<file path="config.mk">
export PLATFORM = ihp-sg13g2
export DESIGN_NAME = uart_rx_fsm
export DESIGN_NICKNAME = d
export VERILOG_FILES = /design/src/rtl/uart_rx_fsm_pkg.sv /design/src/rtl/uart_rx_fsm_baudgen_rx.sv /design/src/rtl/uart_rx_fsm.sv
export SDC_FILE = /design/constraint.sdc
export NUM_CORES = 1
export LEC_CHECK = 0
export BUFFER_PORTS_ARGS = -buffer_cell sg13g2_buf_2
export CORE_AREA = 20 20 107 110
export DETAILED_ROUTE_END_ITERATION = 16
export DIE_AREA = 0 0 127 130
export GPL_TIMING_DRIVEN = 0
export PLACE_DENSITY = 0.73
export SYNTH_ARGS = -nofsm -noshare
export SYNTH_HDL_FRONTEND = slang
export SYNTH_SLANG_ARGS = --single-unit
export TNS_END_PERCENT = 20
</file>
<file path="constraint.sdc">
create_clock -name clk -period 1.3 [get_ports clk]
set_input_delay 0.13 -clock clk [delete_from_list [all_inputs] [get_ports clk]]
set_output_delay 0.13 -clock clk [all_outputs]
set_load 0.1 [all_outputs]
</file>
<file path="src/rtl/uart_rx_fsm_pkg.sv">
// Shared constants for the UART receiver: baud divisors at 12 MHz and FSM state encoding.
package uart_rx_fsm_pkg;

  localparam int unsigned B115200 = 104;
  localparam int unsigned B57600  = 208;
  localparam int unsigned B38400  = 313;
  localparam int unsigned B19200  = 625;
  localparam int unsigned B9600   = 1250;
  localparam int unsigned B4800   = 2500;
  localparam int unsigned B2400   = 5000;
  localparam int unsigned B1200   = 10000;

  typedef enum logic [1:0] {
    StIdle  = 2'd0,
    StStart = 2'd1,
    StData  = 2'd2,
    StStop  = 2'd3
  } state_e;

endpackage

</file>
<file path="src/rtl/uart_rx_fsm_baudgen_rx.sv">
// Loadable bit timer: loads HALF-1 or BAUD-1 on demand, counts down and flags tick at zero.
module uart_rx_fsm_baudgen_rx
  import uart_rx_fsm_pkg::*;
#(
  parameter int unsigned BAUD = B9600,
  parameter int unsigned HALF = BAUD / 2
) (
  input  logic clk,
  input  logic rstn,
  input  logic i_load,
  input  logic i_half,
  output logic o_tick
);

  localparam int unsigned W = $clog2(BAUD);
  localparam logic [W-1:0] LdBaud = W'(BAUD - 1);
  localparam logic [W-1:0] LdHalf = W'(HALF - 1);

  logic [W-1:0] r_cnt;

  // Holds at zero once expired so an unloaded timer never wraps.
  always_ff @(posedge clk) begin
    if (!rstn) begin
      r_cnt <= '0;
    end else if (i_load) begin
      r_cnt <= i_half ? LdHalf : LdBaud;
    end else if (r_cnt != '0) begin
      r_cnt <= r_cnt - 1'b1;
    end
  end

  assign o_tick = (r_cnt == '0);

endmodule

</file>
<file path="src/rtl/uart_rx_fsm.sv">
// 8N1 UART receiver with centre sampling, valid/ack handshake, framing-error and overrun flags.
module uart_rx_fsm
  import uart_rx_fsm_pkg::*;
#(
  parameter int unsigned BAUD = B9600,
  parameter int unsigned HALF = BAUD / 2
) (
  input  logic       clk,
  input  logic       rstn,
  input  logic       i_rx,
  output logic [7:0] o_data,
  output logic       o_valid,
  input  logic       i_ack,
  output logic       o_ferr,
  output logic       o_ovr,
  output logic       o_busy
);

  state_e r_state, w_state_d;

  logic       r_sync1, r_rs, r_rx_prev;
  logic [1:0] r_flush;
  logic       r_armed;
  logic [2:0] r_bitcnt;
  logic [7:0] r_shreg;
  logic [7:0] r_data;
  logic       r_valid, r_ferr, r_ovr;

  logic w_tick, w_load, w_half, w_fall, w_sample, w_done, w_bad;

  uart_rx_fsm_baudgen_rx #(
    .BAUD(BAUD),
    .HALF(HALF)
  ) u_timer (
    .clk   (clk),
    .rstn  (rstn),
    .i_load(w_load),
    .i_half(w_half),
    .o_tick(w_tick)
  );

  // Only arm once rs carries a real line sample of 1, so a line held low through reset is ignored.
  assign w_fall = r_armed & r_rx_prev & ~r_rs;

  always_comb begin
    w_state_d = r_state;
    w_load    = 1'b0;
    w_half    = 1'b0;
    w_sample  = 1'b0;
    w_done    = 1'b0;
    w_bad     = 1'b0;
    case (r_state)
      StIdle: begin
        if (w_fall) begin
          w_state_d = StStart;
          w_load    = 1'b1;
          w_half    = 1'b1;
        end
      end
      StStart: begin
        if (w_tick) begin
          if (!r_rs) begin
            w_state_d = StData;
            w_load    = 1'b1;
          end else begin
            w_state_d = StIdle;
          end
        end
      end
      StData: begin
        if (w_tick) begin
          w_sample = 1'b1;
          w_load   = 1'b1;
          if (r_bitcnt == 3'd7) begin
            w_state_d = StStop;
          end
        end
      end
      StStop: begin
        if (w_tick) begin
          w_state_d = StIdle;
          w_done    = r_rs;
          w_bad     = ~r_rs;
        end
      end
      default: w_state_d = StIdle;
    endcase
  end

  always_ff @(posedge clk) begin
    if (!rstn) begin
      r_state <= StIdle;
    end else begin
      r_state <= w_state_d;
    end
  end

  always_ff @(posedge clk) begin
    if (!rstn) begin
      r_sync1   <= 1'b1;
      r_rs      <= 1'b1;
      r_rx_prev <= 1'b1;
      r_flush   <= 2'b00;
      r_armed   <= 1'b0;
      r_bitcnt  <= 3'd0;
      r_shreg   <= 8'h00;
      r_data    <= 8'h00;
      r_valid   <= 1'b0;
      r_ferr    <= 1'b0;
      r_ovr     <= 1'b0;
    end else begin
      r_sync1   <= i_rx;
      r_rs      <= r_sync1;
      r_rx_prev <= r_rs;
      r_flush   <= {r_flush[0], 1'b1};
      if (r_flush[1] && r_rs) begin
        r_armed <= 1'b1;
      end

      if (r_state == StStart && w_load) begin
        r_bitcnt <= 3'd0;
      end else if (w_sample) begin
        r_bitcnt <= r_bitcnt + 3'd1;
      end
      if (w_sample) begin
        r_shreg <= {r_rs, r_shreg[7:1]};
      end

      r_ferr <= w_bad;

      if (w_done) begin
        r_data  <= r_shreg;
        r_valid <= 1'b1;
      end else if (i_ack) begin
        r_valid <= 1'b0;
      end

      // A completion racing an ack is a clean handoff, not an overrun.
      if (w_done && r_valid && !i_ack) begin
        r_ovr <= 1'b1;
      end else if (i_ack) begin
        r_ovr <= 1'b0;
      end
    end
  end

  assign o_data  = r_data;
  assign o_valid = r_valid;
  assign o_ferr  = r_ferr;
  assign o_ovr   = r_ovr;
  assign o_busy  = (r_state != StIdle);

endmodule

</file>
==> flow_summary_export.csv <==
group,metric,value,unit
grt,grt_start_max_net_pins,9,
floorplan,ios,16,
routing,num_vias,1607,
routing,metal3_length,2424,um
layout,final_common_cell,"tiehi",
yosys,synth_area,3495,um2
routing,antenna_left,0,
routing,wl_per_cell,19.67,um
timing,skew,5.133,ps
timing,setup_viol,0,
min_path,hold_class,"primary input to flop",
routing,wl_metal4,111,um
routing,routed_wl,5802,um
cts,cts_buffer_depth,2,
yosys,yosysWarnings,1,
layout,num-fill-cells,397,
yosys,seq_area_frac_synth,57.48,%
cts,worstSkewPairLatency,230,ps
timing,min_period,1291,ps
routing,via_per_inst,5.447,
floorplan,rows,23,
critical_path,startpoint_type,"flop",
timing,tightest_slew,230.9,ps
critical_path,cp.required,1400,ps
timing,max_freq,774.6,MHz
cts,clock-root-buffer,"buf_4",
timing,finalMaxSlewViolations,0,
floorplan,start_util,46.52,%
outcome,run_status,"finished clean",
timing,fin_setup_tns,0,ps
critical_path,critPathCapture,"o_data[2]$_SDFFE_PN0P_",
floorplan,die_h,130,um
cts,cts_tree,"built",
routing,drt_iter0_drc,109,
critical_path,timing.rr.start,"u_timer.r_cnt[2]$_SDFFE_PN0P_",
layout,diodes,0,
power,p_leak,0.2124,uW
routing,first_pass_iters,4,
job,drv_cap,0,
cts,clock_sinks,41,
placed_design,gp_congestion,0.4699,
grt,grt_pass1_wl,9432,um
cts,cts_buffers,9,
yosys,avgSynthCellArea,17.39,um2
grt,track_usage,5.037,%
cts,htree_num_levels,3,
power,peakVddDrop,0.002683,V
critical_path,worst_ep_arrival_time,1390,ps
timing,postLayoutSetupSlackWorst,8.931,ps
grt,grt_remaining_overflow,0,
yosys,ys_types,30,
grt,grt_antenna_before_repair,0,
floorplan,die_area,16510,um2
yosys,synth-seq-cells,41,
placed_design,dpl_worst_slack,-417.5,ps
placed_design,detailed_place_hpwl,4117,um
timing,whs,27.49,ps
timing,fin_crit_sh,99.31,%
critical_path,cp-end-kind,"flop",
floorplan,core-area,7512,um2
timing,relSlewSlack,90.79,%
critical_path,crit_type,"flop to flop",
layout,drive_above_1_share,19.32,%
yosys,synth_cells,201,
grt,grt_pass1_vias,1643,
layout,final_cell_mix,"41 x tiehi, 37 x dfrbpq_1, 23 x buf_1",
critical_path,crit_start,"u_timer.r_cnt[2]$_SDFFE_PN0P_",
power,powerDensity,710.1,nW/um2
timing,drv_fanout,0,
layout,fin_nets,294,
routing,drc,0,
routing,drt-metal2-wl,3267,um
cts,clkTransAtPathRegs,40,ps
critical_path,r2r-end,"o_data[2]$_SDFFE_PN0P_",
timing,hold_viol_final,0,
critical_path,crit_fanout,8,
placed_design,io_buffers,15,
timing,rsz0062_at_grt,"true",
floorplan,tap_cells,0,
floorplan,dieWidth,127,um
critical_path,rrSetupSlack,9,ps
layout,area_growth,27.88,%
critical_path,rr_worst_depth,9,
==> repair_timing <==
action / 4_1_cts / 5_1_grt
endpoints found under the hold margin: 1 / 0
hold buffers: 1 / 0
setup endpoints to repair: 20 / 19
resized for setup: 12 / 24
pin swaps: 1 / 10
setup buffers: 6 / 5
==> synth_stat cells, drive strengths merged <==
cell / instances / area (um2)
a21o: 3 / 38.10
a21oi: 25 / 232.2
a221oi: 1 / 14.52
and2: 3 / 27.22
and4: 1 / 14.52
buf: 9 / 88.91
dfrbpq: 41 / 2009
inv: 7 / 38.10
mux2: 1 / 18.14
nand2: 27 / 199.6
nand2b: 21 / 190.5
nand3: 5 / 45.36
nand3b: 1 / 12.70
nand4: 3 / 32.66
nor2: 8 / 58.06
nor2b: 2 / 18.14
nor3: 6 / 61.69
nor4: 7 / 87.09
o21ai: 20 / 181.4
or2: 1 / 9.072
or3: 3 / 38.10
or4: 4 / 58.06
tiehi: 1 / 7.258
xnor2: 1 / 14.52
==> metrics by stage <==
step,instance area (um2),utilization [%],std cells,total power (uW)
after floorplan,3785,-,241,2288
after global placement,3921,52.20,256,2374
after detailed placement,4001,53.26,267,2417
after CTS,4280,56.98,290,3034
after global routing,4469,59.49,295,3323
final,4469,59.49,295,3173
==> layer usage <==
| metal | part of all wire (%) | track usage [%] | vias to the layer above |
|---|---|---|---|
| Metal1 | - | - | 874 |
| Metal2 | 56 | 13.19 | 712 |
| Metal3 | 42 | 7.572 | 21 |
| Metal4 | 1.9 | 0 | 0 |
| Metal5 | 0 | 0 | - |
==> flip-flops by register name, summed over array words and instances, names as in the netlist <==
| name | cells |
|---|---|
| o_data | 8 |
| o_ferr | 1 |
| o_ovr | 1 |
| o_valid | 1 |
| r_armed | 1 |
| r_bitcnt | 3 |
| r_flush | 2 |
| r_rs | 1 |
| r_rx_prev | 1 |
| r_shreg | 8 |
| r_state | 2 |
| r_sync1 | 1 |
| u_timer.r_cnt | 11 |
==> worst max-delay path, cell delays in order (launching register included) <==
cell and delay, ps:
dfrbpq_2 200, or4_1 230, buf_8 90, buf_16 70, nor4_2 160, buf_4 150, buf_8 80, buf_16 70
nand2_1 50, a21oi_1 60
==> cell type report <==
cell class,count,area [um2],area share [%]
clock buffers,9,130.6,2.923
flip-flops and latches,41,2016,45.11
plain buffers,9,99.79,2.233
clock inverters,7,38.10,0.8526
multi-input cells,143,1444,32.32
inverters,7,38.10,0.8526
repair buffers,38,404.6,9.054
tie cells,41,297.6,6.659
==> worst min-delay path by stage <==
stage               start            endpoint  cells after the start
detailed placement   rstn  r_flush[0]$_DFF_P_                      1
CTS                 i_ack  o_ovr$_SDFFE_PN0P_                      2
finish              i_ack  o_ovr$_SDFFE_PN0P_                      2
global route        i_ack  o_ovr$_SDFFE_PN0P_                      2
global placement     rstn  r_flush[0]$_DFF_P_                      1
floorplan            rstn  r_flush[0]$_DFF_P_                      0
==> logic make-up after synthesis <==
kind of cell	Yosys count	share of synthesized area (%)
compound gates	49	13.34
xor+xnor	1	0.4154
buf+inv	16	3.634
flops	41	57.48
mux	1	0.5192
other cells	1	0.2077
simple gates	92	24.40
==> where the power goes <==
| group | switching, uW | total, uW | internal, uW |
|---|---|---|---|
| Clock | 291 | 562 | 270 |
| Combinational | 353 | 711 | 358 |
| Sequential | 66.8 | 1900 | 1830 |
No activity file was read; power rests on OpenSTA's default activity.
